### config.mk
export PLATFORM = ihp-sg13g2
export DESIGN_NAME = branch_sequencer
export DESIGN_NICKNAME = d
export VERILOG_FILES = /design/src/rtl/branch_sequencer.sv
export SDC_FILE = /design/constraint.sdc
export NUM_CORES = 1
export LEC_CHECK = 0
export BUFFER_PORTS_ARGS = -buffer_cell sg13g2_buf_2
export CELL_PAD_IN_SITES_DETAIL_PLACEMENT = 1
export CELL_PAD_IN_SITES_GLOBAL_PLACEMENT = 1
export CORE_UTILIZATION = 41
export CTS_CLUSTER_DIAMETER = 100
export DETAILED_ROUTE_END_ITERATION = 10
export GPL_ROUTABILITY_DRIVEN = 0
export HOLD_SLACK_MARGIN = 0.12
export PLACE_DENSITY_LB_ADDON = 0.08
export RECOVER_POWER = 100
export SKIP_CTS_REPAIR_TIMING = 1
export SLEW_MARGIN = 15
export SYNTH_ARGS = -nofsm -noshare
export SYNTH_HDL_FRONTEND = slang
export SYNTH_SLANG_ARGS = --single-unit
### constraint.sdc
create_clock -name clk -period 1.43 [get_ports clk]
set_clock_uncertainty 0.15 [all_clocks]
set_input_delay 0.286 -clock clk [delete_from_list [all_inputs] [get_ports clk]]
set_output_delay 0.286 -clock clk [all_outputs]
set_load 0.01 [all_outputs]
### src/rtl/branch_sequencer.sv
// branch_sequencer: fetches 16-bit control words and drives PC control.
// Optional loop counter (LDC/DJNZ) enabled by `BRANCH_SEQ_LOOP_COUNTER_EN.
//
// Ports:
//   clk, rst            clock, synchronous active-high reset
//   pc_addr             current PC address
//   imem_rd_en/addr     instruction read request and registered address
//   imem_ready/rdata    read data valid and instruction word
//   cmp_data            external value compared by CMP
//   resume              leaves HALT
//   jump_control        PC control (00 inc, 01 hold, 10 cond load, 11 load)
//   eq_flag, load_data  compare result and jump target
//   roll_over           one-cycle PC wrap pulse
//   halted, illegal_op  HALT status and undefined-opcode pulse
module branch_sequencer #(
    parameter int LOOP_W = 8
) (
    input  logic        clk,
    input  logic        rst,
    input  logic [11:0] pc_addr,
    output logic        imem_rd_en,
    output logic [11:0] imem_addr,
    input  logic        imem_ready,
    input  logic [15:0] imem_rdata,
    input  logic [11:0] cmp_data,
    input  logic        resume,
    output logic [1:0]  jump_control,
    output logic        eq_flag,
    output logic [11:0] load_data,
    output logic        roll_over,
    output logic        halted,
    output logic        illegal_op
);

    typedef enum logic [1:0] {
        S_FETCH,
        S_WAIT,
        S_ISSUE,
        S_HALT
    } state_t;

    localparam logic [3:0] OP_NOP  = 4'd0;
    localparam logic [3:0] OP_JMP  = 4'd1;
    localparam logic [3:0] OP_CMP  = 4'd2;
    localparam logic [3:0] OP_JEQ  = 4'd3;
    localparam logic [3:0] OP_LDC  = 4'd4;
    localparam logic [3:0] OP_DJNZ = 4'd5;
    localparam logic [3:0] OP_RST  = 4'd6;
    localparam logic [3:0] OP_HALT = 4'd7;

    localparam logic [1:0] JC_INC  = 2'b00;
    localparam logic [1:0] JC_HOLD = 2'b01;
    localparam logic [1:0] JC_COND = 2'b10;
    localparam logic [1:0] JC_LOAD = 2'b11;

    state_t      state;
    logic [15:0] ir;
    logic [3:0]  op;
    logic [11:0] operand;

    assign op      = imem_rdata[15:12];
    assign operand = imem_rdata[11:0];

`ifdef BRANCH_SEQ_LOOP_COUNTER_EN
    logic [LOOP_W-1:0] counter;
    logic [LOOP_W-1:0] cnt_dec;

    // Decrement wraps modulo 2^LOOP_W, so DJNZ from 0 jumps.
    assign cnt_dec = counter - LOOP_W'(1);
`endif

    // Decoded outputs are registered on the WAIT->ISSUE edge so they are
    // valid for exactly the ISSUE cycle; the flag updates land at its end.
    always_ff @(posedge clk) begin
        if (rst) begin
            state        <= S_FETCH;
            ir           <= '0;
            imem_rd_en   <= 1'b0;
            imem_addr    <= '0;
            jump_control <= JC_HOLD;
            load_data    <= '0;
            eq_flag      <= 1'b0;
            roll_over    <= 1'b0;
            halted       <= 1'b0;
            illegal_op   <= 1'b0;
`ifdef BRANCH_SEQ_LOOP_COUNTER_EN
            counter      <= '0;
`endif
        end else begin
            case (state)
                S_FETCH: begin
                    imem_addr    <= pc_addr;
                    imem_rd_en   <= 1'b1;
                    jump_control <= JC_HOLD;
                    roll_over    <= 1'b0;
                    illegal_op   <= 1'b0;
                    state        <= S_WAIT;
                end
                S_WAIT: begin
                    if (imem_ready) begin
                        imem_rd_en <= 1'b0;
                        ir         <= imem_rdata;
                        state      <= S_ISSUE;
                        case (op)
                            OP_NOP: jump_control <= JC_INC;
                            OP_JMP: begin
                                jump_control <= JC_LOAD;
                                load_data    <= operand;
                            end
                            OP_CMP: jump_control <= JC_INC;
                            OP_JEQ: begin
                                jump_control <= JC_COND;
                                load_data    <= operand;
                            end
`ifdef BRANCH_SEQ_LOOP_COUNTER_EN
                            OP_LDC: begin
                                jump_control <= JC_INC;
                                counter      <= operand[LOOP_W-1:0];
                            end
                            OP_DJNZ: begin
                                counter <= cnt_dec;
                                if (cnt_dec != '0) begin
                                    jump_control <= JC_LOAD;
                                    load_data    <= operand;
                                end else begin
                                    jump_control <= JC_INC;
                                end
                            end
`endif
                            OP_RST: begin
                                jump_control <= JC_HOLD;
                                roll_over    <= 1'b1;
`ifdef BRANCH_SEQ_LOOP_COUNTER_EN
                                counter      <= '0;
`endif
                            end
                            OP_HALT: jump_control <= JC_HOLD;
                            default: begin
                                jump_control <= JC_INC;
                                illegal_op   <= 1'b1;
                            end
                        endcase
                    end
                end
                S_ISSUE: begin
                    jump_control <= JC_HOLD;
                    roll_over    <= 1'b0;
                    illegal_op   <= 1'b0;
                    // CMP samples cmp_data here so a following JEQ sees it.
                    if (ir[15:12] == OP_CMP) begin
                        eq_flag <= (ir[11:0] == cmp_data);
                    end else if (ir[15:12] == OP_RST) begin
                        eq_flag <= 1'b0;
                    end
                    if (ir[15:12] == OP_HALT) begin
                        halted <= 1'b1;
                        state  <= S_HALT;
                    end else begin
                        state  <= S_FETCH;
                    end
                end
                S_HALT: begin
                    jump_control <= JC_HOLD;
                    if (resume) begin
                        halted <= 1'b0;
                        state  <= S_FETCH;
                    end
                end
                default: state <= S_FETCH;
            endcase
        end
    end

endmodule

==> results of run 1 <==
-- area by class of cell --
cell class / count / area, sq um / area share [%]
sequential: 49 / 2400 / 41.2
multi-input combinational: 174 / 1630 / 28.0
timing repair buffer: 122 / 1240 / 21.2
tie: 49 / 356 / 6.11
clock buffer: 9 / 131 / 2.24
clock inverter: 7 / 38.1 / 0.654
inverter: 6 / 32.7 / 0.561
-- report_power, final --
part           total (mW)  switching [mW]  internal [mW]
Clock               0.568           0.321          0.247
Combinational       0.271           0.138          0.133
Sequential           1.93          0.0221           1.91
-- worst max-delay path, stage by stage --
cell,delay (ps)
sg13g2_dlygate4sd3_1,360
sg13g2_buf_1,140
sg13g2_or4_1,230
sg13g2_nor4_1,210
sg13g2_mux2_1,150
-- Yosys cell counts --
| cell type | number |
|---|---|
| sg13g2_nand4_1 | 2 |
| sg13g2_o21ai_1 | 3 |
| sg13g2_xor2_1 | 1 |
| sg13g2_buf_1 | 8 |
| sg13g2_inv_1 | 6 |
| sg13g2_nand2b_1 | 16 |
| sg13g2_a221oi_1 | 1 |
| sg13g2_nand2_2 | 9 |
| sg13g2_mux2_1 | 1 |
| sg13g2_a21oi_2 | 9 |
| sg13g2_nor3_1 | 2 |
| sg13g2_or4_1 | 1 |
| sg13g2_nand3_1 | 3 |
| sg13g2_a21oi_1 | 37 |
| sg13g2_nor4_1 | 1 |
| sg13g2_nor2b_1 | 4 |
| sg13g2_buf_2 | 2 |
| sg13g2_nor2_1 | 4 |
| sg13g2_buf_4 | 1 |
| sg13g2_or3_1 | 1 |
| sg13g2_nand2_1 | 62 |
| sg13g2_nand3b_1 | 2 |
| sg13g2_and2_1 | 2 |
| sg13g2_nor3_2 | 1 |
| sg13g2_buf_8 | 2 |
| sg13g2_tiehi | 1 |
| sg13g2_xnor2_1 | 11 |
| sg13g2_a22oi_1 | 1 |
| sg13g2_dfrbpq_1 | 49 |
-- cell usage in the layout, fill, tap and decap left out, drive strengths merged, types with 4 or more instances in the layout --
| master | netlist | layout |
|---|---|---|
| a21oi | 46 | 46 |
| buf | 13 | 103 |
| dfrbpq | 49 | 49 |
| dlygate4sd3 | 0 | 28 |
| inv | 6 | 13 |
| nand2 | 71 | 71 |
| nand2b | 16 | 16 |
| nor2 | 4 | 4 |
| nor2b | 4 | 4 |
| tiehi | 1 | 49 |
| xnor2 | 11 | 11 |
-- state kept, by name, indices dropped and copies added, names as in the netlist --
| signal | cells |
|---|---|
| eq_flag | 1 |
| halted | 1 |
| illegal_op | 1 |
| imem_addr | 12 |
| imem_rd_en | 1 |
| ir | 16 |
| jump_control | 2 |
| load_data | 12 |
| roll_over | 1 |
| state | 2 |
-- layer usage --
layer	global-route usage, %	part of all wire [%]	up-vias	wire, microns
Metal1	-	-	1125	-
Metal2	18.6	61	877	5780
Metal3	10.0	39	6	3720
Metal4	0	0.19	0	18
Metal5	0	0	-	0
-- how the worst max path moves through the flow --
stage	start	to	slack, ps	depth (start not counted)
floorplan	imem_ready	load_data[2]$_SDFFE_PP0P_	230	6
global placement	imem_ready	load_data[5]$_SDFFE_PP0P_	100	7
detailed placement	imem_ready	load_data[5]$_SDFFE_PP0P_	70	7
CTS	state[0]$_SDFFE_PP0P_	load_data[8]$_SDFFE_PP0P_	110	6
global route	rst	load_data[1]$_SDFFE_PP0P_	5	5
finish	rst	eq_flag$_SDFFE_PP0P_	20	5
-- cells by family after synthesis --
kind of cell	count (synthesis)	share of synthesized area [%]
compound gates	51	12.3
xor+xnor	12	4.13
buf+inv	19	4.05
flops	49	57.0
mux	1	0.431
other cells	1	0.172
simple gates	110	21.9
-- through the flow --
step,std cells,power (mW)
2_1_floorplan,291,2.08
3_3_place_gp,372,2.19
3_5_place_dp,372,2.19
4_1_cts,388,2.76
5_1_grt,416,2.88
6_report,416,2.77
==> metrics.md, run 1 <==
| Metric | Value |
|---|---|
| Maximum capacitance violations | 0 |
| Post-Route WL | around 9500 microns |
| Arrival time at the worst endpoint | 1360 ps |
| Slack of the worst reg-to-reg path | 150 ps |
| Clock-pin slew on the worst setup and hold paths | 50 ps |
| Via count of the first global-routing pass | 2164 |
| CTS tree | done |
| Outcome | finished, final reports clean |
| Portion of the post-synthesis area used by sequential elements | 57.0% |
| Number of sinks driven by the clock tree | 49 |
| Global-route wire length before repair | 13900 microns |
| Max-slew violation count | 0 |
| Transition time at the pin with the least slew margin | around 210 ps |
| Starting Density | a little over two fifths |
| Final Cell Area | about 5800 sq um |
| Top-Level Pins | 75 |
| Unrepaired setup endpoints after global routing | no |
| Cell count after synthesis | approximately 240 |
| Maximum achievable frequency | just over 700 MHz |
| HPWL reported at the end of detailed placement | approximately 7300 microns |
| Number of cell rows | 26 |
| Clk Tree Root Cell | sg13g2_buf_4 |
| Cell area reported after detailed placement | 5260 sq um |
| Layout Nets | 455 |
| Tap Count | 0 |
| Buffer levels on the longest clock path | 2 |
| Maximum number of pins on one net before global-route repair | 9 |
| Insertion delay of the later-clocked pin in the worst-skew pair | ~230 ps |
| Top cells by area, synth | sg13g2_dfrbpq_1, sg13g2_nand2_1, sg13g2_a21oi_1 |
| Peak VDD IR | approximately 7.3 mV |
| Horizontal die dimension | 136 microns |
| Final setup violation count | 0 |
| Via density | approximately 4.8 |
| GRT Resource Usage Total | 6.90% |
| Part of the cycle the worst path needs | a little under 100% |
| Worst hold endpoint | illegal_op$_SDFFE_PP0P_ |
| Biggest area consumer among synthesized cells | sg13g2_dfrbpq_1 |
| Required arrival time at the worst endpoint | around 1400 ps |
| Final critical-path required period | between 1000 and 1500 ps |
| Router iterations before antenna repair | 4 |
| Fillcell total | 687 |
| Pins over their fanout limit | 0 |
| Count of input and output buffers | 74 |
| Layout-stage area growth over the synthesis result | 38.2% |
| Average cell area after synthesis | around 17 sq um |
| Core utilization of the finished layout | 58.8% |
| Total negative slack | 0 ps |
| Max H-tree Level | 3 |
| Final WS setup | 17.3 ps |
| Power Dens Cells | 476 nW/um^2 |
| Share of final-layout standard cells stronger than drive strength 1 | approximately 17% |
| Flops & latches, synth | 49 |
| DR WL/cell | about 23 microns |
| Start-to-end type of the worst setup path | primary input to flop |
| Mapped Area | between 4000 and 5000 sq um |
| Number of warnings reported in the yosys synthesis log | 1 |
| Final Hold Violating Endpoints | 0 |
| Hold WS | approximately 140 ps |
| Area of the core | 9910 sq um |
| Floorplan die area | between 15000 and 20000 sq um |
| Hold Crit Depth | 2 |
| Total vias in the final route | ~2000 |
| Clock buffer count from CTS | 9 |
| Number of diodes | 0 |
| Worst setup slack before clock tree synthesis | between 60 and 70 ps |
| Startpoint of the worst register-to-register path | state[0]$_SDFFE_PP0P_ |
| Endpoint of the lowest-slack register-to-register path | load_data[8]$_SDFFE_PP0P_ |
| Residual antenna-violating net count after detailed routing | 0 |
| Number of antenna violations at the first check in global routing | 0 |
| Vert. Die Dim | approximately 140 microns |
| GR Overflow Total | 0 |
| Kind of end point of the critical path | flop |
| Maximum fanout along the worst path | 7 |
| Element type at the critical path start | primary input |
| Drt drc | 0 |
| Leakage power | ~240 nW |
| Startpoint of the worst hold path | illegal_op$_SDFFE_PP0P_ |
| Depth of the worst register-to-register path | 6 |
| Number of unique standard cell types used by synthesis | 29 |
| Drt first-iter violations | 88 |
| Top cell type's share of synthesized area | between 50 and 60% |
| Relative slew margins | 91.8% |
| Hold/Removal Path Class | flop to flop |
(Power assumes the default switching activity.)
==> inputs of run 2 (changes only) <==
--- a/config.mk
+++ b/config.mk
@@ -9,6 +9,7 @@
 export CELL_PAD_IN_SITES_DETAIL_PLACEMENT = 1
 export CELL_PAD_IN_SITES_GLOBAL_PLACEMENT = 1
 export CORE_UTILIZATION = 41
+export CTS_BUF_LIST = sg13g2_buf_16
 export CTS_CLUSTER_DIAMETER = 100
 export DETAILED_ROUTE_END_ITERATION = 10
 export GPL_ROUTABILITY_DRIVEN = 0
==> run 2 against run 1 <==
First-iteration DRC count is 20% higher; largest power group unchanged; flip-flop and latch count stayed put; register-to-register slack worse by 20 ps; highest routed layer unchanged.
==> metrics.md, run 2 (synthesized netlist as in run 1, its figures left out) <==
| Metric | Value |
|---|---|
| Via density | just under 5 |
| DR WL/cell | between 20 and 25 microns |
| Via count of the first global-routing pass | around 2200 |
| Transition time at the pin with the least slew margin | roughly 210 ps |
| Clk Tree Root Cell | sg13g2_buf_16 |
| Pins over their fanout limit | 0 |
| Delay of the slowest cell on the worst path | about 260 ps |
| Metal3 layer wire length in the routed design | between 3000 and 4000 microns |
| Final WS setup | 135 ps |
| Hold Crit Depth | 2 |
| Number of cell rows | 26 |
| Clock-pin slew on the worst setup and hold paths | 20 ps |
| Insertion delay of the later-clocked pin in the worst-skew pair | about 160 ps |
| Register name with the most flops | ir |
| Unrepaired setup endpoints after global routing | no |
| Maximum achievable frequency | 772 MHz |
| Endpoint of the lowest-slack register-to-register path | load_data[8]$_SDFFE_PP0P_ |
| Maximum capacitance violations | 0 |
| Cells along the critical path | nand3b_1 > nor3_2 > buf_8 > buf_2 > nand2b_1 > a21oi_2 |
| Relative slew margins | between 90% and 100% |
| Global-route wire length before repair | around 14000 microns |
| Sum of routed wire segments on Metal2 | between 5000 and 6000 microns |
| CTS tree | done |
| Required arrival time at the worst endpoint | between 1000 and 1500 ps |
| Post-Route WL | between 9000 and 10000 microns |
| Element type at the critical path start | flop |
| Startpoint of the worst register-to-register path | state[0]$_SDFFE_PP0P_ |
| GR Overflow Total | 0 |
| Maximum number of pins on one net before global-route repair | 9 |
| Final Hold Violating Endpoints | 0 |
| Max-slew violation count | 0 |
| Top-Level Pins | 75 |
| Highest-count cells in the layout ignoring fill and taps | sg13g2_nand2_1, sg13g2_buf_1, sg13g2_dfrbpq_1, sg13g2_tiehi, sg13g2_buf_2 |
| Buffer levels on the longest clock path | 2 |
| Layout-stage area growth over the synthesis result | 33.9% |
| Slowest library cell on the worst path | sg13g2_dfrbpq_1 |
| Start-to-end type of the worst setup path | flop to flop |
| Total negative slack | 0 ps |
| Share of final-layout standard cells stronger than drive strength 1 | a little under a fifth |
| Most common library cell in the layout ignoring fill and taps | sg13g2_nand2_1 |
| Highest Signal Layer | Metal4 |
| Arrival time at the worst endpoint | between 1000 and 1500 ps |
| Tap Count | 0 |
| Worst setup slack before clock tree synthesis | 69.6 ps |
| Layout Nets | 427 |
| Leakage power | 261 nW |
| Drt first-iter violations | ~110 |
| Maximum fanout along the worst path | 8 |
| Drt drc | 0 |
| Residual antenna-violating net count after detailed routing | 0 |
| Max H-tree Level | 3 |
| Power Dens Cells | 625 nW/um^2 |
| Vert. Die Dim | between 100 and 150 microns |
| Starting Density | between 40 and 50% |
| Length of routed Metal4 wiring | approximately 95 microns |
| Worst hold endpoint | illegal_op$_SDFFE_PP0P_ |
| Total vias in the final route | ~1900 |
| Top Registers | ir: 16 flops, imem_addr: 12 flops, load_data: 12 flops |
| GRT Resource Usage Total | 7.08% |
| Outcome | finished, final reports clean |
| Part of the cycle the worst path needs | 90.6% |
| Router iterations before antenna repair | 4 |
| Peak VDD IR | 13.4 mV |
| Number of antenna violations at the first check in global routing | 0 |
| Kind of end point of the critical path | flop |
| Floorplan die area | around 19000 sq um |
| Max reg flops | 16 |
| Count of input and output buffers | 74 |
| Clock buffer count from CTS | 9 |
| Depth of the worst register-to-register path | 6 |
| Number of sinks driven by the clock tree | approximately 50 |
| Final setup violation count | 0 |
| Startpoint of the worst hold path | illegal_op$_SDFFE_PP0P_ |
| Final critical-path required period | about 1300 ps |
| Horizontal die dimension | around 140 microns |
| Number of diodes | 0 |
| Area of the core | ~10000 sq um |
| HPWL reported at the end of detailed placement | around 7300 microns |
| Slack of the worst reg-to-reg path | 130 ps |
| Hold/Removal Path Class | flop to flop |
## run 2: changes by cell type in the layout (fill, tap and decap cells not counted)
cell | previous run | this run
sg13g2_buf_2 | 44 | 43
sg13g2_a21oi_1 | 38 | 37
sg13g2_buf_4 | 9 | 0
sg13g2_a21oi_2 | 8 | 9
sg13g2_buf_16 | 0 | 9
sg13g2_nand2_1 | 62 | 63
sg13g2_dlygate4sd3_1 | 28 | 0
sg13g2_nand2_2 | 9 | 8
sg13g2_buf_1 | 49 | 50
## run 2: final cells by class
class                   count  area, sq um
inverters                   6         32.7
multi-input cells         174         1630
clock inverters             7         38.1
clock buffers               9          408
fillers                   667         4260
tie cells                  49          356
repair buffers             94          777
flip-flops and latches     49         2400
## run 2: stage by stage
stage | std cells | cell area [sq um] | hold WS, ps | util, % | power, mW
after CTS | 388 | 5710 | 132 | 57.6 | 3.57
after floorplan | 291 | 4560 | 125 | - | 2.08
after detailed placement | 372 | 5260 | 129 | 53.1 | 2.19
after global routing | 388 | 5640 | 132 | 57.0 | 3.65
final | 388 | 5640 | 135 | 57.0 | 3.53
after global placement | 372 | 5260 | 124 | 53.1 | 2.19
## run 2: power by group
part | internal, mW | total [mW] | switching (mW)
clock | 0.929 | 1.36 | 0.427
combinational | 0.0913 | 0.222 | 0.130
sequential | 1.93 | 1.95 | 0.0217
## run 2: worst max-delay path by stage
stage | startpoint | to | cells past startpoint
floorplan | imem_ready | load_data[2]$_SDFFE_PP0P_ | 6
CTS | state[0]$_SDFFE_PP0P_ | load_data[8]$_SDFFE_PP0P_ | 6
global route | state[0]$_SDFFE_PP0P_ | load_data[3]$_SDFFE_PP0P_ | 6
detailed placement | imem_ready | load_data[5]$_SDFFE_PP0P_ | 7
finish | state[0]$_SDFFE_PP0P_ | load_data[8]$_SDFFE_PP0P_ | 6
global placement | imem_ready | load_data[5]$_SDFFE_PP0P_ | 7
## run 2: metal layers
layer,up-vias,track usage (%)
Metal5,-,0
Metal4,0,0
Metal3,11,10.3
Metal2,844,19.1
Metal1,1071,-
## run 2: critical path: cells and delay by family, from the launching register on
family	cells	cell delay [ps]
AOI/OAI and AO/OA	1	50
buffers and inverters	2	260
DFF	1	260
and+or+nand+nor	3	450
==> inputs of run 3 (changes only) <==
==> constraint.sdc (replaced) <==
create_clock -name clk -period 1.46 [get_ports clk]
set_clock_uncertainty 0.15 [all_clocks]
set_input_delay 0.292 -clock clk [delete_from_list [all_inputs] [get_ports clk]]
set_output_delay 0.292 -clock clk [all_outputs]
set_load 0.01 [all_outputs]
==> run 3 against run 2 <==
Worst setup slack better by 28 ps; design area stayed put; die area stayed put; via count is 0.73% higher; critical endpoint unchanged; clock-buffer cell count stayed put.
==> metrics.md, run 3 (synthesized netlist as in run 1, its figures left out) <==
| Metric | Value |
|---|---|
| Clock buffer count from CTS | 9 |
| Power Dens Cells | a little over 600 nW/um^2 |
| Max reg flops | 16 |
| Max H-tree Level | 3 |
| Sum of routed wire segments on Metal2 | 5330 microns |
| Peak VDD IR | ~12 mV |
| GRT Resource Usage Total | roughly 7.0% |
| Switching power share of the total | between 10% and 20% |
| Clk Tree Root Cell | sg13g2_buf_16 |
| Floorplan die area | 18600 sq um |
| Max-slew violation count | 0 |
| Highest Signal Layer | Metal4 |
| Horizontal die dimension | 136 microns |
| Insertion delay of the later-clocked pin in the worst-skew pair | between 150 and 200 ps |
| Launching element of the worst setup path | state[0]$_SDFFE_PP0P_ |
| Outcome | finished, final reports clean |
| Drt drc | 0 |
| Arrival time at the worst endpoint | 1190 ps |
| Unrepaired setup endpoints after global routing | no |
| Count of input and output buffers | 74 |
| Final total power | ~3.5 mW |
| Startpoint of the worst hold path | illegal_op$_SDFFE_PP0P_ |
| Register name with the most flops | ir |
| Layout-stage area growth over the synthesis result | 33.9% |
| Maximum achievable frequency | ~770 MHz |
| Multi-input gate area in the final layout | 1630 sq um |
| Leakage power | approximately 260 nW |
| Share of final-layout standard cells stronger than drive strength 1 | a little under a fifth |
| Number of antenna violations at the first check in global routing | 0 |
| Fillcell total | 668 |
| Final Hold Violating Endpoints | 0 |
| Start-to-end type of the worst setup path | flop to flop |
| Post-Route WL | 9100 microns |
| Element type at the critical path start | flop |
| Final setup violation count | 0 |
| Maximum capacitance violations | 0 |
| Reg area | 2400 sq um |
| Number of sinks driven by the clock tree | 49 |
| Kind of end point of the critical path | flop |
| Pins over their fanout limit | 0 |
| Area of the core | slightly below 10000 sq um |
| Starting Density | between 40% and 50% |
| Layout Nets | roughly 430 |
| Router iterations before antenna repair | 4 |
| Residual antenna-violating net count after detailed routing | 0 |
| Total vias in the final route | slightly below 2000 |
| Clock-pin slew on the worst setup and hold paths | 20 ps |
| Number of cell rows | 26 |
| Reg power frac | about 55% |
| Number of diodes | 0 |
| HPWL reported at the end of detailed placement | between 7000 and 8000 microns |
| Core utilization of the finished layout | 57.0% |
| Top Registers | ir: 16 flops, imem_addr: 12 flops, load_data: 12 flops |
| Relative slew margins | approximately nine tenths |
| DR WL/cell | 23.4 microns |
| CTS tree | done |
| Global-route wire length before repair | approximately 14000 microns |
| Share of total power in the clock network | between 30% and 40% |
| Maximum fanout along the worst path | 8 |
| GR Overflow Total | 0 |
| Total internal power | around 2.9 mW |
| Hold/Removal Path Class | flop to flop |
| Via count of the first global-routing pass | ~2200 |
| Metal3 layer wire length in the routed design | approximately 3700 microns |
| Length of routed Metal4 wiring | 55 microns |
| Maximum number of pins on one net before global-route repair | 9 |
| Hold WS | between 100 and 150 ps |
| Buffer levels on the longest clock path | 2 |
| Top-Level Pins | 75 |
| Most common library cell in the layout ignoring fill and taps | sg13g2_nand2_1 |
| Highest-count cells in the layout ignoring fill and taps | sg13g2_nand2_1, sg13g2_buf_1, sg13g2_dfrbpq_1, sg13g2_tiehi, sg13g2_buf_2 |
| Total negative slack | 0 ps |
| Final critical-path required period | about 1300 ps |
| Vert. Die Dim | approximately 140 microns |
| Transition time at the pin with the least slew margin | 202 ps |
| Startpoint of the worst register-to-register path | state[0]$_SDFFE_PP0P_ |
| Via density | roughly 5.0 |
| Net load switching power | about 0.57 mW |
| Drt first-iter violations | between 100 and 150 |
| Tap Count | 0 |
| Part of the cycle the worst path needs | 88.8% |
| Required arrival time at the worst endpoint | roughly 1400 ps |
| Combinational power share | ~6.3% |
## run 3: cell counts in the layout (fill, tap and decap cells not counted)
Identical to the previous run, type by type.
## run 3: power groups by stage
| stage | clock, mW | combinational (mW) | sequential (mW) |
|---|---|---|---|
| CTS | 1.36 | 0.226 | 1.91 |
| detailed placement | 0 | 0.224 | 1.92 |
| finish | 1.33 | 0.218 | 1.91 |
| global route | 1.41 | 0.249 | 1.91 |
| floorplan | 0 | 0.114 | 1.92 |
| global placement | 0 | 0.221 | 1.92 |
## run 3: worst paths after layout
check | cells past startpoint | end | slack, ps
max | 6 | load_data[8]$_SDFFE_PP0P_ | 160
min reg2reg | 2 | illegal_op$_SDFFE_PP0P_ | 130
min | 2 | illegal_op$_SDFFE_PP0P_ | 130
max reg2reg | 6 | load_data[8]$_SDFFE_PP0P_ | 160
## run 3: cell type report
class / count / area share, %
Sequential cell: 49 / 42.5
Timing Repair Buffer: 94 / 13.8
Clock inverter: 7 / 0.675
Multi-Input combinational cell: 174 / 28.9
Inverter: 6 / 0.579
Tie cell: 49 / 6.30
Clock buffer: 9 / 7.23
## run 3: stage by stage
step	std cells	instance area, sq um	setup WS [ps]
finish	388	5640	163
global route	388	5640	56.6
CTS	388	5710	144
detailed placement	372	5260	95.2
global placement	372	5260	124
floorplan	291	4560	254
## run 3: per-layer routing
| metal | global-route usage (%) | vias to the layer above |
|---|---|---|
| Metal5 | 0 | - |
| Metal4 | 0 | 0 |
| Metal1 | - | 1071 |
| Metal2 | 19.1 | 853 |
| Metal3 | 10.1 | 16 |
## run 3: worst max-delay path, cell delays in order, from the launching register on
cell and delay [ps]:
sg13g2_dfrbpq_1 270, sg13g2_nand3b_1 160, sg13g2_nor3_2 180, sg13g2_buf_8 130, sg13g2_buf_2 130, sg13g2_nand2b_1 110
sg13g2_a21oi_2 50
